<file path="src/rtl/uart_receiver_if.sv">
// UART receive-side signal bundle: serial line in, received byte and status out.
interface uart_receiver_if;
    logic       serial_in;
    logic [7:0] data_out;
    logic       data_valid;
    logic       framing_error;
    logic       busy;

    // Line driver / consumer side.
    modport master (
        output serial_in,
        input  data_out,
        input  data_valid,
        input  framing_error,
        input  busy
    );

    // Receiver side.
    modport slave (
        input  serial_in,
        output data_out,
        output data_valid,
        output framing_error,
        output busy
    );
endinterface

</file>
<file path="src/rtl/uart_receiver.sv">
// 8N1 UART receiver: start-bit qualification at half bit, single mid-bit sample per data bit,
// stop-bit check with one-cycle data_valid / framing_error pulses.
module uart_receiver #(
    parameter int unsigned CLOCKS_PER_BIT = 5000
) (
    input  logic            clk,
    input  logic            reset,
    uart_receiver_if.slave  uart
);
    localparam int unsigned HALF_BIT = CLOCKS_PER_BIT / 2;
    localparam int unsigned CW       = $clog2(CLOCKS_PER_BIT);
    localparam logic [CW-1:0] HALF_LAST = CW'(HALF_BIT - 1);
    localparam logic [CW-1:0] BIT_LAST  = CW'(CLOCKS_PER_BIT - 1);

    typedef enum logic [2:0] {StIdle, StStart, StData, StStop, StWaitHigh} state_t;

    state_t          state_q, state_d;
    logic [CW-1:0]   cnt_q, cnt_d;
    logic [2:0]      idx_q, idx_d;
    logic [7:0]      shift_q, shift_d;
    logic [7:0]      data_q, data_d;
    logic            valid_q, valid_d;
    logic            ferr_q, ferr_d;
    logic            sync1_q, rx_s;

    // Two-flop synchronizer; resets to the idle-high line level.
    always_ff @(posedge clk or posedge reset) begin
        if (reset) begin
            sync1_q <= 1'b1;
            rx_s    <= 1'b1;
        end else begin
            sync1_q <= uart.serial_in;
            rx_s    <= sync1_q;
        end
    end

    // State and datapath registers.
    always_ff @(posedge clk or posedge reset) begin
        if (reset) begin
            state_q <= StIdle;
            cnt_q   <= '0;
            idx_q   <= '0;
            shift_q <= '0;
            data_q  <= '0;
            valid_q <= 1'b0;
            ferr_q  <= 1'b0;
        end else begin
            state_q <= state_d;
            cnt_q   <= cnt_d;
            idx_q   <= idx_d;
            shift_q <= shift_d;
            data_q  <= data_d;
            valid_q <= valid_d;
            ferr_q  <= ferr_d;
        end
    end

    // Next-state, bit timing and output-pulse decode.
    always_comb begin
        state_d = state_q;
        cnt_d   = cnt_q;
        idx_d   = idx_q;
        shift_d = shift_q;
        data_d  = data_q;
        valid_d = 1'b0;
        ferr_d  = 1'b0;
        unique case (state_q)
            StIdle: begin
                cnt_d = '0;
                if (!rx_s) begin
                    state_d = StStart;
                end
            end
            StStart: begin
                if (cnt_q == HALF_LAST) begin
                    cnt_d = '0;
                    idx_d = '0;
                    // A line that is high again at half bit was a glitch.
                    state_d = rx_s ? StIdle : StData;
                end else begin
                    cnt_d = cnt_q + 1'b1;
                end
            end
            StData: begin
                if (cnt_q == BIT_LAST) begin
                    cnt_d          = '0;
                    shift_d[idx_q] = rx_s;
                    idx_d          = idx_q + 1'b1;
                    if (idx_q == 3'd7) begin
                        state_d = StStop;
                    end
                end else begin
                    cnt_d = cnt_q + 1'b1;
                end
            end
            StStop: begin
                if (cnt_q == BIT_LAST) begin
                    cnt_d = '0;
                    if (rx_s) begin
                        data_d  = shift_q;
                        valid_d = 1'b1;
                        state_d = StIdle;
                    end else begin
                        ferr_d  = 1'b1;
                        state_d = StWaitHigh;
                    end
                end else begin
                    cnt_d = cnt_q + 1'b1;
                end
            end
            StWaitHigh: begin
                // Hold off until the line returns high so a break reports only once.
                cnt_d = '0;
                if (rx_s) begin
                    state_d = StIdle;
                end
            end
            default: begin
                state_d = StIdle;
                cnt_d   = '0;
            end
        endcase
    end

    assign uart.data_out      = data_q;
    assign uart.data_valid    = valid_q;
    assign uart.framing_error = ferr_q;
    assign uart.busy          = (state_q != StIdle);
endmodule

</file>
<file path="src/flat_wrapper.sv">
// flat-port wrapper written by rule: the top's interface ports become plain ports
module uart_receiver_flat 
#(
    parameter int unsigned CLOCKS_PER_BIT = 5000
)
  (clk, reset, uart_serial_in, uart_data_out, uart_data_valid, uart_framing_error, uart_busy);
  uart_receiver_if uart_i ();
  input  logic clk;
  input  logic reset;
  input wire logic [$bits(uart_i.serial_in)-1:0] uart_serial_in;
  output wire logic [$bits(uart_i.data_out)-1:0] uart_data_out;
  output wire logic [$bits(uart_i.data_valid)-1:0] uart_data_valid;
  output wire logic [$bits(uart_i.framing_error)-1:0] uart_framing_error;
  output wire logic [$bits(uart_i.busy)-1:0] uart_busy;
  assign uart_i.serial_in = uart_serial_in;
  assign uart_data_out = uart_i.data_out;
  assign uart_data_valid = uart_i.data_valid;
  assign uart_framing_error = uart_i.framing_error;
  assign uart_busy = uart_i.busy;
  uart_receiver #(.CLOCKS_PER_BIT(CLOCKS_PER_BIT)) u_core (.clk(clk), .reset(reset), .uart(uart_i));
endmodule
</file>
<file path="config.mk">
export PLATFORM = asap7
export DESIGN_NAME = uart_receiver_flat
export DESIGN_NICKNAME = d
export VERILOG_FILES = /design/src/rtl/uart_receiver_if.sv /design/src/rtl/uart_receiver.sv /design/src/flat_wrapper.sv
export SDC_FILE = /design/constraint.sdc
export NUM_CORES = 1
export LEC_CHECK = 0
export BUFFER_PORTS_ARGS = -buffer_cell BUFx4_ASAP7_75t_R
export CELL_PAD_IN_SITES_DETAIL_PLACEMENT = 1
export CELL_PAD_IN_SITES_GLOBAL_PLACEMENT = 2
export CORE_UTILIZATION = 45
export CORNER = WC
export DETAILED_ROUTE_END_ITERATION = 10
export GPL_ROUTABILITY_DRIVEN = 1
export MAX_ROUTING_LAYER = M5
export PLACE_DENSITY = 0.93
export SLEW_MARGIN = 20
export SYNTH_ARGS = -nofsm -noshare
export SYNTH_HDL_FRONTEND = slang
export SYNTH_SLANG_ARGS = --single-unit
export TNS_END_PERCENT = 100
</file>
<file path="constraint.sdc">
# times in ps, capacitances in fF
create_clock -name clk -period 860 [get_ports clk]
set_clock_uncertainty 20 [all_clocks]
set_input_delay 172 -clock clk [delete_from_list [all_inputs] [get_ports clk]]
set_output_delay 172 -clock clk [all_outputs]
set_load 0.5 [all_outputs]
</file>
* Yosys cells after proc, flatten, opt, wreduce, memory -nomap -nowiden
Index checks and enable logic that the tools add are counted.
Storage, ports and cells: bits in registers 39, input port bits 3, output and inout bits 11, logic and storage cells 59
Cells by class: add/sub/neg operators 2, magnitude comparators 2, equality and inequality tests 13, multiplexer cells 24, reduce and logical (&&, ||, !) cells 9
Operators by type and width (number):
- $mux 3 | 9
- $mux 13 | 2
- $pmux 13 s2 | 1
- $pmux 3 s5 | 1
- $add 13x1->13 const B | 1
- $eq 13x12->1 const B | 1
- $eq 13x13->1 const B | 1
- $ne 2x1->1 const B | 5
- $bwmux 8 | 1
- $mux 1 | 7
- $eq 3x2->1 const B | 2
- $eq 3x3->1 const B | 2
- $pmux 3 s2 | 1
- $reduce_and 3->1 | 2
- $reduce_and 6->1 | 1
- $lt 3x4->1 const B | 1
- $add 3x1->3 const B | 1
- $demux 1 s3 | 1
- $eq 3x1->1 const B | 1
- $ge 3x1->1 const B | 1
- $logic_not 3->1 | 1
- $reduce_bool 3->1 | 1
- $mux 2 | 1
- $ne 2x2->1 const B | 1
- 4 further kinds | 4

* Logic depth before layout (Yosys ltp)
Gate-level depths: netlist (run 1).
depth in word-level cells 5, mapped depth 7, depth with buffers taken out 5

* Worst setup path after synthesis (run 1)
Ideal clock, no wire load.
kind reg-to-reg, from reg u_core.cnt_q[1], to reg u_core.cnt_q[12], setup time 33.3 ps, data arrival time 437.7 ps, required time 806.7 ps, path slack 369.0 ps, cell stages (with the launch flop) 7, path buffers 1, period minus slack after synthesis 491.0 ps, cell sequence DFFASRHQNx1 > OR5x1 > BUFx3 > OR3x2 > OR5x1 > XNOR2x1 > AND2x4
Between the ends: cells in the longest elaborated chain, start to end 3, elaborated cells between the ends (all ways) 6, those cells by class add/sub (1); eq/ne (2); mux (3)
RTL lines:
- start: declaration | line uart_receiver.sv:18 | logic [CW-1:0] cnt_q, cnt_d;
- start signal: assignment | line uart_receiver.sv:49 | cnt_q <= cnt_d;
- $add 13x1->13 (tied with other cells) | line uart_receiver.sv:81, uart_receiver.sv:93, uart_receiver.sv:108
- $mux 13 (on tied branches) | line uart_receiver.sv:75, uart_receiver.sv:85, uart_receiver.sv:97
- $pmux 13 s2 (*) | line uart_receiver.sv:67 | unique case (state_q)
- named net u_core.cnt_d[12] | line uart_receiver.sv:18
The timed path passes the listed nets; every way through them passes the cells marked *. A chain may end at the register's enable or synchronous reset.

* Worst setup path after layout (run 1)
from reg u_core.cnt_q[0], to reg u_core.cnt_q[12]
Same word-level chain as after synthesis.

==> impl_metrics.tcl, run 1 <==
set metrics [dict create \
    yosysUniqueCellTypes 29 \
    postCtsHoldBufs 0 \
    setup_viol 0 \
    start_util 0.470 \
    cap_violations 0 \
    drive_gt1_frac 0.221 \
    synth_top_cells_by_area "DFFASRHQNx1, AND3x1, AOI21x1" \
    ios 14 \
    finalHoldViolations 0 \
    cts_buffer_depth 2 \
    core_um2 63.0 \
    finalSetupTns_ps 0 \
    grt_pass1_vias 1791 \
    p_per_area_mw_per_mm2 1650 \
    numPortBuffers 13 \
    fin_crit_sh 0.613 \
    hp-start "u_core.sync1_q" \
    critPathCaptureType "flop" \
    ant_nets 0 \
    viasPerCell 6.26 \
    synth_ff_type "DFFASRHQNx1" \
    syn_to_final_growth_pct 16.9 \
    p_leak_uw 0.393 \
    finalPower_uw 57.1 \
    dpl_worst_slack_ps 347 \
    cp_max_fo 7 \
    min_path_type "flop to flop" \
    setup.worst_path.end "u_core.cnt_q[12]" \
    dieArea_um2 102 \
    synth_commonest_cells "DFFASRHQNx1, INVx1, AND3x1, AND2x2, AOI21x1" \
    max_freq_mhz 1900 \
    postSynthCellCount 201 \
    nets 251 \
    cts_setup_buffers 0 \
    criticalPathCategory "flop to flop" \
    async_reset_ff_frac 1.00 \
    r2r_slack_ps 333 \
    place_hpwl_um 379 \
    vias 1923 \
    rr_worst_depth 5 \
    cts_resized 0 \
    slew_headroom 0.441 \
    globalplace.congestion 0.527 \
    die_x_um 10.1 \
    fin_crit_ps 527 \
    synth.top_cell.area_share 0.500 \
    grt_pass1_wl_um 843 \
    clock_latency_ps 79 \
    worstMarginPinSlew_ps 179 \
    htree_levels 2 \
    synth_most_common_cell "DFFASRHQNx1" \
    required_ps 892 \
    synth_area_leader_cell "DFFASRHQNx1" \
    cts_tree "built" \
    row_count 29 \
    rsz0062_at_grt "false" \
    cts.clk_slew.worst_paths_ps 56 \
    avgSynthCellArea_um2 0.147 \
    diodes 0 \
    clock_sinks 39 \
    worst_slack_ps 333 \
    synth-seq-cells 39 \
    grt.total_usage 0.0839 \
    fp.dieH_um 10.1 \
    first_pass_iters 2 \
    critical_path.startpoint_type "flop" \
    crit_start "u_core.cnt_q[0]" \
    wl_per_cell_um 1.60 \
    grt_max_degree 17 \
    r2r_start "u_core.cnt_q[0]" \
    cts_made_buffers 5 \
    ir_drop_mv 0.559 \
    drtIter0Drc 87 \
    gr-total-overflow 0 \
    status "finished, final reports clean" \
    worstPathArrival_ps 560 \
    drc 0 \
    cts-root-buf "BUFx2" \
    routed_wl_um 491 \
    synth_area_um2 29.6 \
    r2r_end "u_core.cnt_q[12]" \
    final-max-slew-violation-count 0 \
    yosysWarnings 1 \
    yosysSeqAreaShare 0.500 \
]
==> metal layers <==
metal / vias up / track usage / wire, um
M7: - / - / 0
M6: 0 / - / 0
M5: 0 / 0.0190 / 10
M4: 10 / 0.0187 / 27
M3: 52 / 0.123 / 240
M2: 1126 / 0.154 / 213
M1: 735 / - / -
==> kinds of logic (layout without fill, tap and decap cells) <==
kind of cell | Yosys count | in the layout | synth area share
AOI/OAI and AO/OA | 39 | 39 | 0.143
DFF | 39 | 39 | 0.500
other | 1 | 39 | 0.00148
buffers and inverters | 40 | 50 | 0.0749
xor gates and xnor gates | 5 | 5 | 0.0276
and+or+nand+nor | 77 | 77 | 0.253
==> state kept, by name (all words and copies together) (netlist names) <==
name	flops
u_core.uart.data_out	8
u_core.idx_q	3
u_core.rx_s	1
u_core.shift_q	8
u_core.state_q	3
u_core.cnt_q	13
u_core.uart.data_valid	1
u_core.uart.framing_error	1
u_core.sync1_q	1
==> stage by stage <==
stage,cell area [um^2],hold slack [ps],utilization,cells
final,34.6,47.9,0.549,307
after global routing,34.6,49.6,0.549,307
after CTS,34.6,48.9,0.549,307
after detailed placement,33.6,50.3,0.533,299
after global placement,33.2,48.7,0.528,297
after floorplan,31.2,47.2,-,239
==> layout make-up <==
type	count	area, um^2
clock buffer	8	0.977
tie	39	1.71
sequential	39	14.8
tap	58	1.69
fill	438	28.4
inverter	27	1.20
multi-input combinational	121	12.5
timing repair buffer	15	1.68
==> power by group <==
| part | total (uW) | internal, uW | switching [uW] |
|---|---|---|---|
| registers | 24.4 | 24.1 | 0.207 |
| logic | 2.81 | 0.587 | 1.93 |
| clock network | 29.8 | 16.1 | 13.7 |
==> cells in the final DEF, fill, tap and decap left out, drive strengths merged <==
| cell | instances |
|---|---|
| AO21 | 7 |
| NOR2 | 3 |
| AND5 | 6 |
| OAI21 | 8 |
| TIEHI | 39 |
| INV | 27 |
| OA211 | 1 |
| AND4 | 5 |
| OR3 | 7 |
| OR4 | 3 |
| OR2 | 4 |
| AOI21 | 12 |
| BUF | 23 |
| NOR3 | 2 |
| XNOR2 | 3 |
| NAND3 | 2 |
| NAND2 | 9 |
| AO32 | 4 |
| AND3 | 19 |
| AND2 | 14 |
| OA21 | 7 |
| OR5 | 3 |
| XOR2 | 2 |
| DFFASRHQN | 39 |
==> worst max-delay path: stages (launching register included) <==
cell and delay, ps:
DFFASRHQNx1 142, OR5x1 112, OR3x2 77, OR5x1 89, XNOR2x1 27, AND2x4 31
==> how the worst min path moves through the flow <==
stage | end | slack [ps] | depth (start not counted)
after global routing | u_core.rx_s | 50 | 1
final | u_core.rx_s | 48 | 1
after CTS | u_core.rx_s | 49 | 1
after global placement | u_core.rx_s | 49 | 1
after floorplan | u_core.rx_s | 47 | 1
after detailed placement | u_core.rx_s | 50 | 1
No activity file was read; power rests on OpenSTA's default activity.
==> run 2: changes to the inputs <==
CORE_UTILIZATION = 38   (was 45)
PLACE_DENSITY = 0.85   (was 0.93)
clock period = 440 ps   (was 860 ps; I/O delays follow)
==> impl_metrics.tcl, run 2 (synthesis gave the netlist of run 1 again) <==
set metrics [dict create \
    status "finished with violations" \
    failed_checks "setup timing" \
    clock_latency_ps 80 \
    worstMarginPinSlew_ps 146 \
    drc 0 \
    fin_crit_ps 449 \
    grt_max_degree 21 \
    required_ps 474 \
    hold_ws_ps 15.6 \
    min_path_type "input pin to flop" \
    routed_wl_um 561 \
    diodes 0 \
    p_per_area_mw_per_mm2 2500 \
    seqCellArea_um2 14.8 \
    critPathCaptureType "flop" \
    cts-root-buf "BUFx2" \
    gr-total-overflow 0 \
    drtIter0Drc 45 \
    critical_path.startpoint_type "flop" \
    place_hpwl_um 416 \
    cp_max_fo 5 \
    n_fill_cell 522 \
    ir_drop_mv 0.803 \
    numPortBuffers 13 \
    p_leak_uw 0.453 \
    cap_violations 0 \
    final-max-slew-violation-count 0 \
    vias 2071 \
    final_cell_mix "DFFASRHQNx1, TIEHIx1, BUFx2" \
    clock_sinks 39 \
    die_x_um 10.8 \
    cts_tree "built" \
    max_freq_mhz 2220 \
    rsz0062_at_grt "true" \
    htree_levels 2 \
    grt.total_usage 0.0836 \
    dpl_worst_slack_ps -13.5 \
    finalSetupTns_ps -12.5 \
    regMostFlops "u_core.cnt_q" \
    multi_input_area_um2 12.6 \
    slew_headroom 0.545 \
    fin_crit_sh 1.02 \
    start_util 0.391 \
    core_um2 75.6 \
    drive_gt1_frac 0.320 \
    largest_reg_flops 13 \
    ant_nets 0 \
    globalplace.congestion 0.549 \
    nets 286 \
    row_count 32 \
    dieArea_um2 117 \
    fp.dieH_um 10.8 \
    worst_slack_ps -9.50 \
    first_pass_iters 3 \
    grt_pass1_wl_um 946 \
    ios 14 \
    criticalPathCategory "flop to flop" \
    finalHoldViolations 0 \
    grt_pass1_vias 2033 \
    cts_buffer_depth 2 \
    viasPerCell 5.95 \
    cts.clk_slew.worst_paths_ps 57 \
    syn_to_final_growth_pct 25.4 \
    setup_viol 2 \
    wl_per_cell_um 1.61 \
    worstPathArrival_ps 484 \
    cts_made_buffers 5 \
]
run 2: changes by cell type in the layout (fill, tap and decap cells not counted):
cell / before / now
BUFx2: 5 / 34
BUFx3: 0 / 5
BUFx10: 4 / 0
BUFx6f: 1 / 3
INVx3: 0 / 2
BUFx5: 0 / 1
NAND2x1: 9 / 8
NAND2x2: 0 / 1
run 2: path summary, 6_finish.rpt:
check	to	slack, ps	from	cells past startpoint
setup reg to reg	u_core.cnt_q[12]	-9	u_core.cnt_q[2]	5
min in group asynchronous	u_core.idx_q[1]	23	reset	2
hold / removal	u_core.sync1_q	16	uart_serial_in	2
setup / recovery	u_core.cnt_q[12]	-9	u_core.cnt_q[2]	5
hold reg to reg	u_core.rx_s	47	u_core.sync1_q	1
max in group asynchronous	u_core.uart.data_valid	249	reset	3
run 2: worst max-delay path, cell delays in order, from the launching register on:
cell,delay [ps]
DFFASRHQNx1,121
OR5x1,84
OR3x2,65
OR5x1,76
XNOR2x1,26
AND2x4,31
run 2: layer usage:
layer  track usage  wire length (um)
M7               -                 0
M6               -                 0
M5          0.0144                 7
M4          0.0182                30
M3           0.134               287
M2           0.145               235
run 2: area by class of cell:
cell class	count	area share
tie	39	0.0460
clock buffer	6	0.0118
inverter	27	0.0322
sequential	39	0.399
clock inverter	2	0.00393
multi-input combinational	121	0.340
timing repair buffer	50	0.118
tap	64	0.0503
run 2: report_power, final:
group	switching, uW	internal [uW]	total, uW
Combinational	4.21	0.903	5.49
Sequential	0.0839	47.1	47.3
Clock	27.7	12.4	40.1
Total	32.0	60.5	92.9
run 2: stage by stage:
stage	cell area, um^2	util	power, uW	cells
after floorplan	31.2	-	53.0	239
after global placement	35.5	0.470	54.2	330
after detailed placement	35.5	0.470	54.3	330
after CTS	37.0	0.489	93.5	347
after global routing	37.1	0.491	96.7	348
final	37.1	0.491	92.9	348
run 2: timing repair:
action                                  in CTS  in global routing
endpoints found under the setup margin      20                 15
setup buffers                                8                  1
pin swaps                                    2                  0
gates resized for setup                      1                  2
hold buffers                                 1                  0
hold endpoints to repair                     1                  0
==> run 3: changes to the inputs <==
CAP_MARGIN = 15   (was default)
GPL_TIMING_DRIVEN = 0   (was default)
RECOVER_POWER = 25   (was default)
==> impl_metrics.tcl, run 3 (synthesis gave the netlist of run 1 again) <==
set metrics [dict create \
    dp.cells 318 \
    r2r_start "u_core.cnt_q[2]" \
    worstPathArrival_ps 484 \
    min_path_type "input pin to flop" \
    fin_crit_ps 450 \
    clock_sinks 39 \
    numPortBuffers 13 \
    seqCellArea_um2 14.8 \
    fp.dieH_um 10.8 \
    max_freq_mhz 2220 \
    hp-start "uart_serial_in" \
    critical_path.top_delay_family "simple AND/OR/NAND/NOR gates" \
    cts_made_buffers 5 \
    ir_drop_mv 1.15 \
    globalplace.congestion 0.529 \
    wl_m4_um 35 \
    cts.clk_slew.worst_paths_ps 53 \
    hold_depth 2 \
    cts_tree "built" \
    critPathCaptureType "flop" \
    regMostFlops "u_core.cnt_q" \
    fin_crit_sh 1.02 \
    dpl_worst_slack_ps -72.0 \
    rr_worst_depth 5 \
    largest_reg_flops 13 \
    first_pass_iters 3 \
    crit_path_frequent_cell "OR5x1" \
    route.m3.wl_um 302 \
    nets 289 \
    grt_pass1_vias 1969 \
    worstSetupPathDepth 5 \
    postLayoutCoreUtil 0.511 \
    htree_levels 2 \
    cts-root-buf "BUFx2" \
    cap_violations 0 \
    die_x_um 10.8 \
    status "finished with violations" \
    place_area_um2 34.8 \
    crit_chain "OR5x1 > OR3x2 > OR5x1 > XNOR2x1 > AND2x4" \
    final-max-slew-violation-count 0 \
    r2r_end "u_core.cnt_q[12]" \
    drive_gt1_frac 0.345 \
    critical_path.startpoint_type "flop" \
    wl_per_cell_um 1.57 \
    grt.total_usage 0.0819 \
    top_layer "M5" \
    grt_max_degree 17 \
    p_per_area_mw_per_mm2 2890 \
    ant_nets 0 \
    ios 14 \
    vias 2088 \
    place_hpwl_um 387 \
    drtIter0Drc 43 \
    finalHoldViolations 0 \
    crit_slowest_cell "DFFASRHQNx1" \
    clock_latency_ps 80 \
    hold_path_end "u_core.sync1_q" \
    cts_buffer_depth 2 \
    gr-total-overflow 0 \
    route.layer.m2.wl_um 203 \
    worstMarginPinSlew_ps 186 \
    multi_input_area_um2 13.3 \
    failed_checks "setup timing" \
    finalPower_uw 112 \
    n_fill_cell 523 \
    drc 0 \
    cp_max_fo 4 \
    r2r_slack_ps -10 \
    dieArea_um2 117 \
    row_count 32 \
    worst_slack_ps -9.79 \
    rsz0062_at_grt "true" \
    critPathMaxStageDelay_ps 118 \
    fin_cells 351 \
    path_buf_inv 0 \
    p_leak_uw 0.478 \
    routed_wl_um 551 \
    grt_pass1_wl_um 916 \
    final_area_um2 38.6 \
    viasPerCell 5.95 \
    diodes 0 \
    final_cell_mix "DFFASRHQNx1, TIEHIx1, BUFx2" \
    core_um2 75.6 \
    start_util 0.391 \
    setup_viol 6 \
    required_ps 474 \
    criticalPathCategory "flop to flop" \
    slew_headroom 0.420 \
    syn_to_final_growth_pct 30.6 \
]
==> run 3: cell count changes in the layout (fill, tap and decap cells not counted), sizes merged <==
cell / previous run / this run
BUF: 56 / 61
INV: 29 / 27
==> run 3: worst max path at each step <==
stage                    start               end
4_1_cts        u_core.cnt_q[0]  u_core.cnt_q[12]
3_5_place_dp   u_core.cnt_q[1]  u_core.cnt_q[12]
2_1_floorplan  u_core.cnt_q[1]  u_core.cnt_q[12]
5_1_grt        u_core.cnt_q[2]  u_core.cnt_q[12]
3_3_place_gp   u_core.cnt_q[1]  u_core.cnt_q[12]
6_report       u_core.cnt_q[2]  u_core.cnt_q[12]
==> run 3: what timing repair did <==
action	4_1_cts	5_1_grt
setup buffers	19	7
gates resized for setup	11	10
hold buffers	1	0
gates cloned	1	0
endpoints found under the hold margin	1	0
setup endpoints to repair	29	29
pin swaps	8	13
==> run 3: stage by stage <==
step	hold WS, ps	setup TNS [ps]
CTS	5.10	-212
finish	17.2	-18.3
floorplan	47.2	-105
detailed placement	49.1	-872
global route	10.3	-169
global placement	47.5	-875
==> run 3: routing by layer <==
metal  track usage  vias up
M7               -        -
M6               -        0
M5          0.0170        0
M4          0.0175       11
M3           0.138       72
M2           0.131     1196
M1               -      809
==> run 3: layout make-up <==
| class | count | share of cell area |
|---|---|---|
| Tie cell | 39 | 0.0442 |
| Tap cell | 64 | 0.0483 |
| Buffer | 10 | 0.0226 |
| Timing Repair Buffer | 43 | 0.103 |
| Inverter | 27 | 0.0306 |
| Multi-Input combinational cell | 121 | 0.344 |
| Clock buffer | 8 | 0.0253 |
| Sequential cell | 39 | 0.383 |
==> run 3: report_power, final <==
part	internal [uW]	switching (uW)
Clock	31.5	27.1
Combinational	1.18	4.19
Sequential	47.1	0.0928
